### src/rtl/maint_cmd_arbiter.sv
// Maintenance command arbiter: merges periodic REFRESH/ZQCS words with the
// host command stream into one registered AXI-Stream toward sddt_core.
// Refreshes may be postponed behind host traffic until they become urgent.
module maint_cmd_arbiter #(
  parameter int         CMD_WIDTH       = 128,
  parameter int         REF_INTERVAL    = 5200,
  parameter int         ZQ_INTERVAL     = 85000,
  parameter int         REF_MAX_PENDING = 8,
  parameter int         REF_URGENT      = 6,
  parameter logic [3:0] REF_OPCODE      = 4'h3,
  parameter logic [3:0] ZQ_OPCODE       = 4'h5
) (
  input  logic                 c0_ddr4_clk,
  input  logic                 c0_ddr4_rst,
  input  logic                 ref_en,
  input  logic                 zq_en,
  input  logic                 status_clr,
  input  logic [CMD_WIDTH-1:0] S_AXIS_HOST_tdata,
  input  logic                 S_AXIS_HOST_tvalid,
  output logic                 S_AXIS_HOST_tready,
  output logic [CMD_WIDTH-1:0] M_AXIS_CMD_tdata,
  output logic                 M_AXIS_CMD_tvalid,
  input  logic                 M_AXIS_CMD_tready,
  output logic [3:0]           ref_pending,
  output logic                 zq_pending,
  output logic                 ref_overflow,
  output logic [15:0]          ref_issued_cnt,
  output logic [15:0]          zq_issued_cnt
);

  localparam int RW = (REF_INTERVAL > 2) ? $clog2(REF_INTERVAL) : 1;
  localparam int ZW = (ZQ_INTERVAL > 2) ? $clog2(ZQ_INTERVAL) : 1;

  localparam logic [CMD_WIDTH-1:0] REF_WORD = {REF_OPCODE, {(CMD_WIDTH-4){1'b0}}};
  localparam logic [CMD_WIDTH-1:0] ZQ_WORD  = {ZQ_OPCODE,  {(CMD_WIDTH-4){1'b0}}};

  typedef enum logic [1:0] {
    SRC_NONE,
    SRC_REF,
    SRC_ZQ,
    SRC_HOST
  } src_e;

  logic [RW-1:0]          refTimer_q, refTimer_d;
  logic [ZW-1:0]          zqTimer_q, zqTimer_d;
  logic [3:0]             refPend_q, refPend_d;
  logic                   zqPend_q, zqPend_d;
  logic                   overflow_q, overflow_d;
  logic [15:0]            refCnt_q, refCnt_d;
  logic [15:0]            zqCnt_q, zqCnt_d;
  logic                   tvalid_q, tvalid_d;
  logic [CMD_WIDTH-1:0]   tdata_q, tdata_d;

  logic                   refTick, zqTick;
  logic                   loadSlot;
  src_e                   src;
  logic                   refLoad, zqLoad, hostLoad;
  logic                   overflowSet;

  // Interval timers: free-running while enabled, held at zero when disabled
  always_comb begin
    refTick    = ref_en && (refTimer_q == RW'(REF_INTERVAL - 1));
    zqTick     = zq_en && (zqTimer_q == ZW'(ZQ_INTERVAL - 1));
    refTimer_d = '0;
    zqTimer_d  = '0;
    if (ref_en && !refTick) refTimer_d = refTimer_q + 1'b1;
    if (zq_en && !zqTick)   zqTimer_d  = zqTimer_q + 1'b1;
  end

  // Source selection for the output slot: urgent refresh, ZQ, host, then lazy refresh
  always_comb begin
    loadSlot = !tvalid_q || M_AXIS_CMD_tready;
    src      = SRC_NONE;
    if (refPend_q >= 4'(REF_URGENT))  src = SRC_REF;
    else if (zqPend_q)                src = SRC_ZQ;
    else if (S_AXIS_HOST_tvalid)      src = SRC_HOST;
    else if (refPend_q != 4'd0)       src = SRC_REF;
    refLoad  = loadSlot && (src == SRC_REF);
    zqLoad   = loadSlot && (src == SRC_ZQ);
    hostLoad = loadSlot && (src == SRC_HOST);
    S_AXIS_HOST_tready = hostLoad && !c0_ddr4_rst;
  end

  // Pending bookkeeping, sticky overflow and issue counters
  always_comb begin
    refPend_d   = refPend_q;
    overflowSet = 1'b0;
    if (!ref_en) begin
      refPend_d = 4'd0;
    end else if (refTick && !refLoad) begin
      if (refPend_q == 4'(REF_MAX_PENDING)) overflowSet = 1'b1;
      else                                  refPend_d = refPend_q + 4'd1;
    end else if (!refTick && refLoad) begin
      refPend_d = refPend_q - 4'd1;
    end

    zqPend_d = zqPend_q;
    if (!zq_en)      zqPend_d = 1'b0;
    else if (zqTick) zqPend_d = 1'b1;
    else if (zqLoad) zqPend_d = 1'b0;

    overflow_d = overflowSet || (overflow_q && !status_clr);
    refCnt_d   = (status_clr ? 16'd0 : refCnt_q) + {15'd0, refLoad};
    zqCnt_d    = (status_clr ? 16'd0 : zqCnt_q) + {15'd0, zqLoad};
  end

  // Output register: reloaded only when empty or being accepted downstream
  always_comb begin
    tvalid_d = tvalid_q;
    tdata_d  = tdata_q;
    if (loadSlot) begin
      tvalid_d = (src != SRC_NONE);
      case (src)
        SRC_REF:  tdata_d = REF_WORD;
        SRC_ZQ:   tdata_d = ZQ_WORD;
        SRC_HOST: tdata_d = S_AXIS_HOST_tdata;
        default:  tdata_d = tdata_q;
      endcase
    end
  end

  // State registers with synchronous reset; reset drops any held word
  always_ff @(posedge c0_ddr4_clk) begin
    if (c0_ddr4_rst) begin
      refTimer_q <= '0;
      zqTimer_q  <= '0;
      refPend_q  <= 4'd0;
      zqPend_q   <= 1'b0;
      overflow_q <= 1'b0;
      refCnt_q   <= 16'd0;
      zqCnt_q    <= 16'd0;
      tvalid_q   <= 1'b0;
      tdata_q    <= '0;
    end else begin
      refTimer_q <= refTimer_d;
      zqTimer_q  <= zqTimer_d;
      refPend_q  <= refPend_d;
      zqPend_q   <= zqPend_d;
      overflow_q <= overflow_d;
      refCnt_q   <= refCnt_d;
      zqCnt_q    <= zqCnt_d;
      tvalid_q   <= tvalid_d;
      tdata_q    <= tdata_d;
    end
  end

  assign M_AXIS_CMD_tdata  = tdata_q;
  assign M_AXIS_CMD_tvalid = tvalid_q;
  assign ref_pending       = refPend_q;
  assign zq_pending        = zqPend_q;
  assign ref_overflow      = overflow_q;
  assign ref_issued_cnt    = refCnt_q;
  assign zq_issued_cnt     = zqCnt_q;

endmodule

### config.mk
export PLATFORM = ihp-sg13g2
export DESIGN_NAME = maint_cmd_arbiter
export DESIGN_NICKNAME = d
export VERILOG_FILES = /design/src/rtl/maint_cmd_arbiter.sv
export SDC_FILE = /design/constraint.sdc
export NUM_CORES = 1
export LEC_CHECK = 0
export BUFFER_PORTS_ARGS = -buffer_cell sg13g2_buf_2
export CORE_MARGIN = 17
export CORE_UTILIZATION = 48
export CTS_BUF_LIST = sg13g2_buf_4 sg13g2_buf_8
export CTS_CLUSTER_DIAMETER = 120
export DETAILED_ROUTE_END_ITERATION = 10
export PLACE_DENSITY = 0.84
export SYNTH_ARGS = -nofsm -noshare
export SYNTH_HDL_FRONTEND = slang
export SYNTH_SLANG_ARGS = --single-unit
### constraint.sdc
create_clock -name c0_ddr4_clk -period 1.1 [get_ports c0_ddr4_clk]
set_input_delay 0.22 -clock c0_ddr4_clk [delete_from_list [all_inputs] [get_ports c0_ddr4_clk]]
set_output_delay 0.22 -clock c0_ddr4_clk [all_outputs]
set_load 0.03 [all_outputs]
After elaboration in Yosys (flattened, before gate mapping)
Cells that the tools add are included.
{"block": "word_totals", "ff_bits": 197, "out_inout_bits": 168, "in_bits": 135, "word_cells": 72}
{"block": "classes", "reduce_logical": 30, "n_bitwise": 4, "n_mux": 15, "eq_ne": 7, "addsub": 6, "n_lt_le_gt_ge": 1}
{"cell": "$pmux W128 S3", "n": 1}
{"cell": "$add A16 B1 Y16", "n": 2}
{"cell": "$mux W16", "n": 2}
{"cell": "$add A17 B1 Y17 const B", "n": 1}
{"cell": "$eq A17 B17 Y1 const B", "n": 1}
{"cell": "$add A13 B1 Y13 const B", "n": 1}
{"cell": "$eq A13 B13 Y1 const B", "n": 1}
{"cell": "$mux W4", "n": 3}
{"cell": "$logic_and A1 B1 Y1", "n": 11}
{"cell": "$reduce_or A2 Y1", "n": 4}
{"cell": "$logic_not A1 Y1", "n": 6}
{"cell": "$mux W1", "n": 6}
{"cell": "$mux W2", "n": 3}
{"cell": "$reduce_bool A2 Y1", "n": 3}
{"cell": "$add A4 B1 Y4 const B", "n": 1}
{"cell": "$eq A2 B2 Y1 const B", "n": 2}
{"cell": "$eq A4 B4 Y1 const B", "n": 1}
{"cell": "$ge A4 B3 Y1 const B", "n": 1}
{"cell": "$not A1 Y1", "n": 4}
{"cell": "$reduce_and A2 Y1", "n": 2}
{"cell": "$reduce_bool A4 Y1", "n": 1}
{"cell": "$sub A4 B1 Y4 const B", "n": 1}
{"cell": "$reduce_bool A3 Y1", "n": 1}
{"cell": "$eq A2 B1 Y1 const B", "n": 1}
{"cell": "other kinds (2)", "n": 3}

Logic depth before layout (Yosys ltp)
Gate-level depths: netlist of run 1.
{"block": "logic_depth", "ltp_word": 12, "depth_mapped": 9, "mapped_depth_nobuf": 5}

Worst setup path after synthesis of run 1
OpenSTA, ideal clock, no wires.
{"block": "synth_timing", "path_kind": "reg-to-reg", "start": "register refPend_q[2], in the netlist ref_pending[2]", "end": "register zqCnt_q[6], in the netlist zq_issued_cnt[6]", "synth_period_minus_slack_ps": 1277, "setup_time_ps": 124, "path_stages_with_launch": 7, "path_buffers": 1, "arrival_ps": 1152, "path_slack_ps": -177, "path_cell_list": "dfrbpq_1 > buf_16 > a21o_2 > nor4_2 > nand4_1 > or3_1 > a21oi_2"}
{"block": "synth_via", "elab_chain_len": 8}
{"element": "from (decl)", "line_no": "46", "text": "logic [3:0] refPend_q, refPend_d;"}
{"element": "from (signal assigned)", "line_no": "137", "text": "refPend_q <= refPend_d;"}
{"element": "$reduce_bool A4 Y1", "line_no": "77", "text": "else if (refPend_q != 4'd0) src = SRC_REF;"}
{"element": "$mux W1", "line_no": "77"}
{"element": "$mux W2", "line_no": "76", "text": "else if (S_AXIS_HOST_tvalid) src = SRC_HOST;"}
{"element": "$mux W2", "line_no": "75", "text": "else if (zqPend_q) src = SRC_ZQ;"}
{"element": "$mux W2 (*)", "line_no": "74", "text": "if (refPend_q >= 4'(REF_URGENT)) src = SRC_REF;"}
{"element": "$eq A2 B2 Y1 (*)", "line_no": "79", "text": "zqLoad = loadSlot && (src == SRC_ZQ);"}
{"element": "$logic_and A1 B1 Y1 (*)", "line_no": "79"}
{"element": "$add A16 B1 Y16 (*)", "line_no": "104", "text": "zqCnt_d = (status_clr ? 16'd0 : zqCnt_q) + {15'd0, zqLoad};"}
{"element": "to (signal assigned)", "line_no": "141", "text": "zqCnt_q <= zqCnt_d;"}
{"element": "to (decl)", "line_no": "50", "text": "logic [15:0] zqCnt_q, zqCnt_d;"}
Mark *: on every way between the ends. The rest lies on a longest branch, timed or not.
A chain may end at the register's enable or synchronous reset.

Final worst setup path of run 1
{"block": "layout_timing", "start": "register refPend_q[1], in the netlist ref_pending[1]", "end": "register tdata_q[91], in the netlist M_AXIS_CMD_tdata[91]"}
{"block": "layout_via", "elab_chain_len": 8}
{"element": "$reduce_bool A4 Y1", "line_no": "77"}
{"element": "$mux W1", "line_no": "77"}
{"element": "$mux W2", "line_no": "76"}
{"element": "$mux W2", "line_no": "75"}
{"element": "$mux W2 (*)", "line_no": "74"}
{"element": "$eq A2 B2 Y1 / $eq A2 B1 Y1 (equally long branches)", "line_no": "113", "text": "case (src)"}
{"element": "$reduce_bool A3 Y1 (no source line)"}
{"element": "$reduce_and A2 Y1 (no source line)"}
{"element": "to (signal assigned)", "line_no": "143", "text": "tdata_q <= tdata_d;"}
{"element": "to (decl)", "line_no": "52", "text": "logic [CMD_WIDTH-1:0] tdata_q, tdata_d;"}
Marked as above.

==> results of run 1 <==
kinds of logic (layout without fill, tap and decap cells):
family	after synthesis	in the layout	synth area share, %
AO/OA/AOI/OAI	171	171	11.6
multiplexers	12	12	1.38
buffers and inverters	196	706	9.47
flip-flops	197	197	61.4
AND/OR/NAND/NOR	216	216	12.6
other	1	197	0.0462
XOR/XNOR	39	39	3.60
routing by layer:
layer / share of wire [%] / global-route usage, % / vias to the layer above
Metal2: 57 / 29.8 / 3562
Metal3: 39 / 15.7 / 247
Metal4: 4.1 / 0.315 / 5
Metal5: 0.055 / 0 / -
Metal1: - / - / 4166
sequential cells by signal, indices dropped and copies added (netlist names):
signal and cells:
zqTimer_q 17, M_AXIS_CMD_tdata 128, M_AXIS_CMD_tvalid 1, refTimer_q 13
zq_pending 1, ref_issued_cnt 16, ref_overflow 1, ref_pending 4
zq_issued_cnt 16
cell usage after synthesis (all sizes together):
cell type | n | area share (%)
nand3b | 4 | 0.32
or4 | 5 | 0.46
and3 | 5 | 0.40
nor2 | 67 | 3.1
nor3 | 10 | 0.62
a21o | 4 | 0.33
xnor2 | 20 | 1.8
nor2b | 9 | 0.52
xor2 | 19 | 1.8
nand2b | 10 | 0.58
nand2 | 31 | 1.4
o21ai | 19 | 1.1
and4 | 4 | 0.37
dfrbpq | 197 | 61
a221oi | 2 | 0.18
nand4 | 13 | 0.90
tiehi | 1 | 0.046
and2 | 11 | 0.63
a21oi | 21 | 1.3
inv | 138 | 4.8
or2 | 5 | 0.30
a22oi | 125 | 8.6
nand3 | 22 | 1.3
buf | 58 | 4.7
or3 | 10 | 0.81
nor4 | 10 | 0.83
mux2 | 12 | 1.4
worst reg2reg max path, stage by stage (launching register included):
cell and delay (ns):
dfrbpq_2 0.19, buf_2 0.10, nor4_2 0.26, a21oi_2 0.14, nor2_2 0.10, buf_8 0.15
buf_16 0.10, buf_8 0.07, a22oi_1 0.09, inv_1 0.06
layout make-up:
class                           instances  area, um^2  area share [%]
Sequential cell                       197        9680            41.7
Timing Repair Buffer                  510        5390            23.2
Multi-Input combinational cell        438        4770            20.5
Tie cell                              197        1430            6.16
Clock buffer                           49        1160            4.98
Inverter                              138         751            3.24
Clock inverter                          9        49.0           0.211
worst paths after layout:
check / to / startpoint / cells after the start / slack (ns)
worst min-delay path: M_AXIS_CMD_tdata[0]$_SDFFE_PP0P_ / S_AXIS_HOST_tdata[0] / 3 / 0.11
worst max-delay path: M_AXIS_CMD_tdata[91]$_SDFFE_PP0P_ / ref_pending[1]$_SDFFE_PP0P_ / 9 / -0.29
worst max register to register: M_AXIS_CMD_tdata[91]$_SDFFE_PP0P_ / ref_pending[1]$_SDFFE_PP0P_ / 9 / -0.29
worst min register to register: M_AXIS_CMD_tdata[4]$_SDFFE_PP0P_ / M_AXIS_CMD_tdata[4]$_SDFFE_PP0P_ / 2 / 0.30
repair_timing:
item | in CTS | in global routing
setup buffers | 25 | 20
setup endpoints to repair | 158 | 192
gates resized for setup | 62 | 36
pin swaps | 26 | 30
where the power goes:
part	total (W)	internal (W)	switching (W)
Clock	0.00533	0.00329	0.00204
Combinational	0.00145	0.000633	0.000819
Sequential	0.0102	0.0101	0.000116
placed cells by master, fill, tap and decap left out, types with 16 or more instances in the layout:
cell type  synthesis  routed
dfrbpq_2           0      17
nand2_1           31      27
dfrbpq_1         197     180
xnor2_1           20      20
a22oi_1          125     125
buf_1             11     114
inv_1            138     147
nand3_1           22      22
buf_4             12      16
buf_2             25     333
xor2_1            19      19
buf_8              9      87
tiehi              1     197
o21ai_1           19      19
nor2_1            66      63
stage by stage:
stage               cell area (um^2)  util [%]  hold WS [ns]
floorplan                      17600         -         0.280
global placement               21000      65.5         0.286
detailed placement             21000      65.5         0.290
CTS                            22900      71.5        0.0666
global route                   23200      72.4        0.0654
finish                         23200      72.4         0.106
==> metrics.md, run 1 <==
| Metric | Value |
|---|---|
| Number of max-cap violations | `0` |
| Setup crit start kind | `flop` |
| Critical path arrival | `1.58 ns` |
| Mean post-synth cell area | `18.9 um^2` |
| CP max stage delay | `0.26 ns` |
| Min-delay worst type | `in -> reg` |
| Final Hold Viols | `0` |
| Port bufs | `302` |
| Leak | `753 nW` |
| Status | `complete, but fails checks` |
| Initial Utilization | `49.1%` |
| Metal3 Routed Length | `15500 um` |
| Routed Antenna Nets | `0` |
| I/O pins | `303` |
| Vias in the first global route | `8043` |
| Pins over their fanout limit | `1` |
| CP max-delay cell | `nor4_2` |
| Layout Cells excl Fill | `1538` |
| Register area share after synthesis | `61.4%` |
| Via count | `7980` |
| Initial DRT Pass Iterations | `5` |
| TNS Setup | `-32.70 ns` |
| Fin crit period | `1.39 ns` |
| H-tree lvl count | `5` |
| Critical Path End Type | `flop` |
| Fillers | `1317` |
| 1st-iter DRT viols | `452` |
| Final Max Tran Viols | `0` |
| Layout cell share with drive strength beyond 1 | `32.4%` |
| Setup ws final | `-0.294 ns` |
| Largest net degree at the start of global routing | `17` |
| Total CTS buffers | `49` |
| Metal4 wire length | `1630 um` |
| Cells after synthesis | `832` |
| Dpl ws | `-0.229 ns` |
| PD cells | `730 nW/um^2` |
| N_diodes | `0` |
| WL final | `40200 um` |
| DP HPWL | `30100 um` |
| Routed WL per cell | `26.2 um` |
| Via/cell ratio | `5.19` |
| Yosys cell types | `37` |
| Synthesis-stage register bit count | `197` |
| Clock Tree Buf Depth | `3` |
| Crit path top cell by count | `buf_8` |
| CTS root buffer | `buf_8` |
| Setup CP Type | `reg -> reg` |
| CP bufs+invs | `5` |
| Drt drc | `0` |
| Total number of yosys warnings | `1` |
| Final Power | `0.0170 W` |
| Hold_buf cts | `0` |
| CTS clk-pin slew, worst paths | `0.03 ns` |
| Final setup violation count | `163` |
| Tap cells | `0` |
| Grt ovf | `0` |
| CP max FO | `8` |
| Initial antenna violation count | `0` |
| Clock skew | `0.0115 ns` |
| Placed cells | `1437` |
| CP top delay family | `buffers and inverters` |
| Slew HR | `89.0%` |
| Area of the die | `46200 um^2` |
| Routability congestion estimate | `0.612` |
| RSZ-0062 raised after global routing | `yes` |
| TritonCTS clock tree | `built` |
| Tightest Pin Transition | `0.275 ns` |
| Die Width | `215 um` |
| Fmax | `717 MHz` |
| Worst EP required | `1.28 ns` |
| Core Box Area | `32100 um^2` |
| GRT Overall Usage | `11.1%` |
| Chip height | `215 um` |
| Area Growth Syn to Fin | `47.6%` |
| Tcrit/Tclk final | `127%` |
| Fin nets | `1666` |
| Violated checks | `max-fanout violations, negative setup slack` |
| First-pass GRT wire length | `58400 um` |
| Cell area after synthesis | `15700 um^2` |
| Clk sinks | `197` |
| Max IR drop VDD | `12.0 mV` |
| # rows | `47` |
| CP Cell Sequence | `buf_2 > nor4_2 > a21oi_2 > nor2_2 > buf_8 > buf_16 > buf_8 > a22oi_1 > inv_1` |
| WL Metal2 | `23100 um` |
| Worst skew pair latency | `0.31 ns` |
(Power assumes the default switching activity.)
==> run 2, diff against run 1 <==
- BUFFER_PORTS_ARGS: -buffer_cell sg13g2_buf_2 -> -buffer_cell sg13g2_buf_4
- CORE_UTILIZATION: 48 -> 50
- clock period: 1.1 -> 1.65 ns (I/O delays scaled with it)
==> metrics.md, run 2 (synthesis gave the netlist of run 1 again) <==
| Metric | Value |
|---|---|
| Leak | `690 nW (-8.4%)` |
| Number of max-cap violations | `0 (unchanged)` |
| # rows | `46 (-2.1%)` |
| R2R depth | `5 (-4)` |
| Post-route cell area | `22700 um^2 (-2.1%)` |
| P_sw | `0.00191 W (-36%)` |
| N_diodes | `0 (unchanged)` |
| Fillers | `1316 (-0.076%)` |
| WL Metal2 | `20700 um (-11%)` |
| Clock Tree Buf Depth | `3 (unchanged)` |
| Fin crit period | `1.54 ns` |
| Tightest Pin Transition | `0.421 ns (+0.146 ns)` |
| Chip height | `211 um (-1.7%)` |
| Commonest non-fill, non-tap cell in the layout | `buf_4` |
| Seq pwr share | `60.3% (+0.3 points)` |
| 1st-iter DRT viols | `392 (-13%)` |
| Min-delay worst type | `in -> reg` |
| Grt ovf | `0 (unchanged)` |
| Placed cell area | `21500 um^2 (+2.6%)` |
| Final core occ | `74.0% (+1.6 points)` |
| Clock skew | `0.00568 ns (-0.00585 ns)` |
| Reg-to-reg slack, setup | `0.19 ns (+0.48 ns)` |
| Setup ws final | `0.105 ns (+0.399 ns)` |
| Initial antenna violation count | `0 (unchanged)` |
| Setup crit start kind | `flop` |
| TritonCTS clock tree | `built` |
| Internal power | `0.00934 W (-33%)` |
| Tcrit/Tclk final | `93.6%` |
| Clk sinks | `197 (unchanged)` |
| Worst Setup EP | `S_AXIS_HOST_tready` |
| Final setup violation count | `0 (-100%)` |
| Drt drc | `0 (unchanged)` |
| Final Max Tran Viols | `0 (unchanged)` |
| Multi-input gate area | `4580 um^2 (-3.8%)` |
| Layout cell share with drive strength beyond 1 | `27.7% (-4.7 points)` |
| Total CTS buffers | `49 (unchanged)` |
| GRT Overall Usage | `11.1% (+0.081 points)` |
| Worst skew pair latency | `0.31 ns (about the same)` |
| Violated checks | `max-fanout violations` |
| I/O pins | `303 (unchanged)` |
| Vias in the first global route | `7692 (-4.4%)` |
| Core Box Area | `30700 um^2 (-4.2%)` |
| Routed Antenna Nets | `0 (unchanged)` |
| Metal3 Routed Length | `15700 um (+1.6%)` |
| Die Width | `211 um (-1.7%)` |
| Dpl ws | `0.0689 ns (+0.298 ns)` |
| CTS root buffer | `buf_8` |
| Final Hold Viols | `0 (unchanged)` |
| Metal4 wire length | `1330 um (-19%)` |
| CP max FO | `8 (unchanged)` |
| Max Used Layer | `Metal4` |
| Initial Utilization | `51.2% (+2.2 points)` |
| Critical Path End Type | `primary output` |
| Commonest cells after routing, fill and taps aside | `buf_4 (303), dfrbpq_1 (197), tiehi (197)` |
| Hold_buf cts | `0 (unchanged)` |
| Tap cells | `0 (unchanged)` |
| DP HPWL | `30200 um (+0.28%)` |
| Critical path arrival | `1.21 ns (-0.37 ns)` |
| Initial DRT Pass Iterations | `5 (unchanged)` |
| H-tree lvl count | `5 (unchanged)` |
| Crit path launch | `ref_pending[2]$_SDFFE_PP0P_` |
| Max reg flops | `128 (unchanged)` |
| Fin nets | `1529 (-8.2%)` |
| Switching Fraction | `17.0% (-0.53 points)` |
| Status | `complete, but fails checks` |
| Max IR drop VDD | `7.35 mV (-39%)` |
| Pins over their fanout limit | `1 (unchanged)` |
| Clk pwr share | `31.1% (-0.3 points)` |
| TNS Setup | `0 ns (+32.70 ns)` |
| Layout Cells excl Fill | `1397 (-9.2%)` |
| Port bufs | `302 (unchanged)` |
| Via/cell ratio | `5.30 (+2.1%)` |
| Routability congestion estimate | `0.616 (+0.64%)` |
| CTS clk-pin slew, worst paths | `0.03 ns (about the same)` |
| PD cells | `495 nW/um^2 (-32%)` |
| Routed WL per cell | `27.0 um (+3.2%)` |
| Via count | `7402 (-7.2%)` |
| FF-to-FF Start | `ref_pending[1]$_SDFFE_PP0P_` |
| Reg2Reg Capture Point | `ref_pending[3]$_SDFFE_PP0P_` |
| Area Growth Syn to Fin | `44.5%` |
| Worst EP required | `1.32 ns (+0.04 ns)` |
| First-pass GRT wire length | `56400 um (-3.3%)` |
| WL final | `37700 um (-6.2%)` |
| Placed cells | `1343 (-6.5%)` |
| Fmax | `647 MHz` |
| Slew HR | `83.2% (-5.8 points)` |
| FF/Latch Area | `9650 um^2 (-0.32%)` |
| Area of the die | `44700 um^2 (-3.4%)` |
| Largest net degree at the start of global routing | `17 (unchanged)` |
| Setup CP Type | `reg -> out` |
| Comb power frac | `8.6% (about the same)` |
## run 2: cell types whose count changed in the layout (fill, tap and decap cells not counted), sizes merged
cell and delta:
buf -137, inv -4
## run 2: what timing repair did
| item | 4_1_cts | 5_1_grt |
|---|---|---|
| resized for setup | 0 | 1 |
| endpoints found under the hold margin | 0 | 0 |
| endpoints found under the setup margin | 0 | 1 |
| setup buffers | 0 | 0 |
## run 2: final cells by class
cell class                      count  area share, %
Timing Repair Buffer              373           22.6
Clock inverter                      5          0.120
Tie cell                          197           6.29
Inverter                          138           3.31
Clock buffer                       49           5.09
Sequential cell                   197           42.5
Multi-Input combinational cell    438           20.2
## run 2: metrics by stage
| step | power (W) | hold WS, ns |
|---|---|---|
| final | 0.0113 | 0.194 |
| after global placement | 0.00777 | 0.289 |
| after floorplan | 0.00725 | 0.280 |
| after CTS | 0.0113 | 0.176 |
| after detailed placement | 0.00780 | 0.294 |
| after global routing | 0.0116 | 0.169 |
## run 2: per-layer routing
metal | vias up | global-route usage (%)
Metal5 | - | 0
Metal4 | 0 | 0.534
Metal3 | 191 | 17.0
Metal2 | 3320 | 28.4
Metal1 | 3891 | -
## run 2: critical path: stages, from the launching register on
cell and delay, ns:
dfrbpq_1 0.24, a21oi_2 0.15, nand4_1 0.19, nor2_2 0.10, buf_8 0.11, buf_4 0.12
## run 2: power by group through the flow
stage               logic [W]  registers, W  clock network, W
floorplan            0.000259       0.00700                 0
global placement     0.000930       0.00684                 0
detailed placement   0.000949       0.00685                 0
CTS                  0.000958       0.00679           0.00354
global route          0.00103       0.00680           0.00373
finish               0.000966       0.00679           0.00350
## run 2: how the worst min path moves through the flow
stage,from,end,depth (start not counted)
finish,c0_ddr4_rst,M_AXIS_CMD_tdata[124]$_SDFFE_PP0P_,2
global route,c0_ddr4_rst,M_AXIS_CMD_tdata[124]$_SDFFE_PP0P_,2
CTS,c0_ddr4_rst,M_AXIS_CMD_tdata[124]$_SDFFE_PP0P_,2
detailed placement,M_AXIS_CMD_tdata[40]$_SDFFE_PP0P_,M_AXIS_CMD_tdata[40]$_SDFFE_PP0P_,2
global placement,M_AXIS_CMD_tdata[72]$_SDFFE_PP0P_,M_AXIS_CMD_tdata[72]$_SDFFE_PP0P_,2
floorplan,zqTimer_q[0]$_SDFF_PP0_,zqTimer_q[0]$_SDFF_PP0_,1
==> run 3, diff against run 2 <==
--- a/config.mk
+++ b/config.mk
@@ -7,10 +7,12 @@
 export LEC_CHECK = 0
 export BUFFER_PORTS_ARGS = -buffer_cell sg13g2_buf_4
+export CELL_PAD_IN_SITES_DETAIL_PLACEMENT = 1
+export CELL_PAD_IN_SITES_GLOBAL_PLACEMENT = 1
 export CORE_MARGIN = 17
-export CORE_UTILIZATION = 50
+export CORE_UTILIZATION = 45
 export CTS_BUF_LIST = sg13g2_buf_4 sg13g2_buf_8
 export CTS_CLUSTER_DIAMETER = 120
 export DETAILED_ROUTE_END_ITERATION = 10
-export PLACE_DENSITY = 0.84
+export PLACE_DENSITY = 0.93
 export SYNTH_ARGS = -nofsm -noshare
 export SYNTH_HDL_FRONTEND = slang
==> constraint.sdc (replaced) <==
create_clock -name c0_ddr4_clk -period 1.65 [get_ports c0_ddr4_clk]
set_input_delay 0.33 -clock c0_ddr4_clk [delete_from_list [all_inputs] [get_ports c0_ddr4_clk]]
set_output_delay 0.33 -clock c0_ddr4_clk [all_outputs]
set_load 0.02 [all_outputs]
==> metrics.md, run 3 (synthesis gave the netlist of run 1 again) <==
| Metric | Value |
|---|---|
| Fin crit period | `1.53 ns (-0.0155 ns)` |
| Status | `complete, but fails checks` |
| Chip height | `221 um (+4.5%)` |
| P_sw | `0.00196 W (+2.3%)` |
| Dpl ws | `0.0597 ns (-0.00921 ns)` |
| CP max-delay cell | `o21ai_1` |
| CP max stage delay | `0.28 ns (+0.04 ns)` |
| Largest net degree at the start of global routing | `17 (unchanged)` |
| First-pass GRT wire length | `66400 um (+18%)` |
| Setup CP Type | `reg -> reg` |
| Grt ovf | `0 (unchanged)` |
| Fin nets | `1538 (+0.59%)` |
| H-tree lvl count | `5 (unchanged)` |
| Worst EP required | `1.82 ns (+0.50 ns)` |
| Initial DRT Pass Iterations | `4 (-1)` |
| FF/Latch Area | `9650 um^2 (unchanged)` |
| CP max FO | `8 (unchanged)` |
| Clk sinks | `197 (unchanged)` |
| Routed Antenna Nets | `0 (unchanged)` |
| DP HPWL | `34800 um (+15%)` |
| Routed WL per cell | `32.8 um (+21%)` |
| 1st-iter DRT viols | `510 (+30%)` |
| Total CTS buffers | `49 (unchanged)` |
| Via/cell ratio | `5.59 (+5.4%)` |
| Clk pwr share | `31.7% (+0.6 points)` |
| Tcrit/Tclk final | `92.7% (-0.94 points)` |
| Placed cell area | `21400 um^2 (-0.51%)` |
| Clock Tree Buf Depth | `3 (unchanged)` |
| CP bufs+invs | `3 (+1)` |
| Final setup violation count | `0 (unchanged)` |
| CTS root buffer | `buf_8` |
| Multi-input gate area | `4580 um^2 (unchanged)` |
| PD cells | `498 nW/um^2 (+0.49%)` |
| Tap cells | `0 (unchanged)` |
| Clock skew | `0.0108 ns (+0.00514 ns)` |
| Setup ws final | `0.121 ns (+0.0155 ns)` |
| Tightest Pin Transition | `0.319 ns (-0.102 ns)` |
| Final Max Tran Viols | `0 (unchanged)` |
| I/O pins | `303 (unchanged)` |
| Comb power frac | `8.0% (-0.6 points)` |
| Fmax | `654 MHz (+1.0%)` |
| Final Hold Viols | `0 (unchanged)` |
| Max IR drop VDD | `7.61 mV (+3.5%)` |
| Core Box Area | `33800 um^2 (+10%)` |
| Port bufs | `302 (unchanged)` |
| Commonest cells after routing, fill and taps aside | `buf_4 (304), dfrbpq_1 (197), tiehi (197)` |
| RSZ-0062 raised after global routing | `no` |
| Drt drc | `0 (unchanged)` |
| N_diodes | `0 (unchanged)` |
| Internal power | `0.00932 W (-0.23%)` |
| Die Width | `221 um (+4.5%)` |
| WL final | `46100 um (+22%)` |
| Critical Path End Type | `flop` |
| Hold_buf cts | `0 (unchanged)` |
| Fillers | `2134 (+62%)` |
| Routability congestion estimate | `0.604 (-1.9%)` |
| Switching Fraction | `17.4% (+0.36 points)` |
| CTS clk-pin slew, worst paths | `0.03 ns (about the same)` |
| TNS Setup | `0 ns (unchanged)` |
| Seq pwr share | `60.3% (about the same)` |
| Max reg flops | `128 (unchanged)` |
| Area of the die | `48800 um^2 (+9.3%)` |
| Crit path top cell by count | `buf_1` |
| CP Cell Sequence | `nor3_1 > a21oi_1 > o21ai_1 > buf_1 > buf_1 > buf_1 > o21ai_1 > a21oi_1` |
| Area Growth Syn to Fin | `44.1%` |
| Violated checks | `max-fanout violations` |
| Min-delay worst type | `in -> reg` |
| Initial antenna violation count | `0 (unchanged)` |
| Via count | `7854 (+6.1%)` |
| Number of max-cap violations | `0 (unchanged)` |
| CP top delay family | `buffers and inverters` |
| Leak | `708 nW (+2.6%)` |
| Commonest non-fill, non-tap cell in the layout | `buf_4` |
| Initial Utilization | `46.5% (-4.7 points)` |
| Setup crit start kind | `flop` |
| Layout cell share with drive strength beyond 1 | `26.8% (-0.89 points)` |
| Vias in the first global route | `8186 (+6.4%)` |
| Pins over their fanout limit | `1 (unchanged)` |
| TritonCTS clock tree | `built` |
| Slew HR | `87.3% (+4.1 points)` |
| Post-route cell area | `22700 um^2 (-0.28%)` |
| Critical path arrival | `1.70 ns (+0.49 ns)` |
| GRT Overall Usage | `12.3% (+1.1 points)` |
| # rows | `48 (+4.3%)` |
| Worst skew pair latency | `0.31 ns (about the same)` |
==> run 3: cell count changes in the layout (fill, tap and decap cells not counted) <==
cell,previous run,this run
buf_1,45,64
buf_4,303,304
buf_2,13,10
buf_8,61,53
==> run 3: cell type report <==
cell class / instances / share of cell area [%]
sequential: 197 / 42.6
clock inverter: 5 / 0.120
multi-input combinational: 438 / 20.2
tie: 197 / 6.31
inverter: 138 / 3.31
clock buffer: 49 / 5.10
timing repair buffer: 382 / 22.3
==> run 3: stage by stage <==
| step | instances | power, W | hold WS [ns] | utilization [%] |
|---|---|---|---|---|
| 6_report | 1406 | 0.0113 | 0.192 | 67.1 |
| 5_1_grt | 1406 | 0.0116 | 0.161 | 67.1 |
| 4_1_cts | 1400 | 0.0113 | 0.166 | 66.9 |
| 3_5_place_dp | 1346 | 0.00772 | 0.297 | 63.4 |
| 3_3_place_gp | 1346 | 0.00768 | 0.288 | 63.4 |
| 2_1_floorplan | 1028 | 0.00719 | 0.280 | - |
==> run 3: repair_timing <==
item	4_1_cts	5_1_grt
endpoints found under the setup margin	0	3
setup buffers	0	6
gates resized for setup	0	2
==> run 3: path summary, 6_finish.rpt <==
check | start | to | slack (ns) | cells after the start
worst max register to register | ref_pending[2]$_SDFFE_PP0P_ | ref_issued_cnt[4]$_SDFF_PP0_ | 0.12 | 8
worst min register to register | M_AXIS_CMD_tdata[49]$_SDFFE_PP0P_ | M_AXIS_CMD_tdata[49]$_SDFFE_PP0P_ | 0.30 | 2
worst min-delay path | c0_ddr4_rst | M_AXIS_CMD_tvalid$_SDFFE_PP0P_ | 0.19 | 2
worst max-delay path | ref_pending[2]$_SDFFE_PP0P_ | ref_issued_cnt[4]$_SDFF_PP0_ | 0.12 | 8
==> run 3: routing by layer <==
layer / share of wire, % / wire length [um] / vias up / GRT usage (%)
Metal1: - / - / 3906 / -
Metal2: 57 / 26400 / 3678 / 33.5
Metal3: 38 / 17500 / 270 / 16.7
Metal4: 4.9 / 2250 / 0 / 0.754
Metal5: 0 / 0 / - / 0
==> run 3: power groups by stage <==
stage	registers, W	logic [W]	clock network (W)
CTS	0.00680	0.000892	0.00360
global route	0.00681	0.000971	0.00378
floorplan	0.00693	0.000258	0
detailed placement	0.00685	0.000873	0
global placement	0.00684	0.000841	0
finish	0.00680	0.000906	0.00357
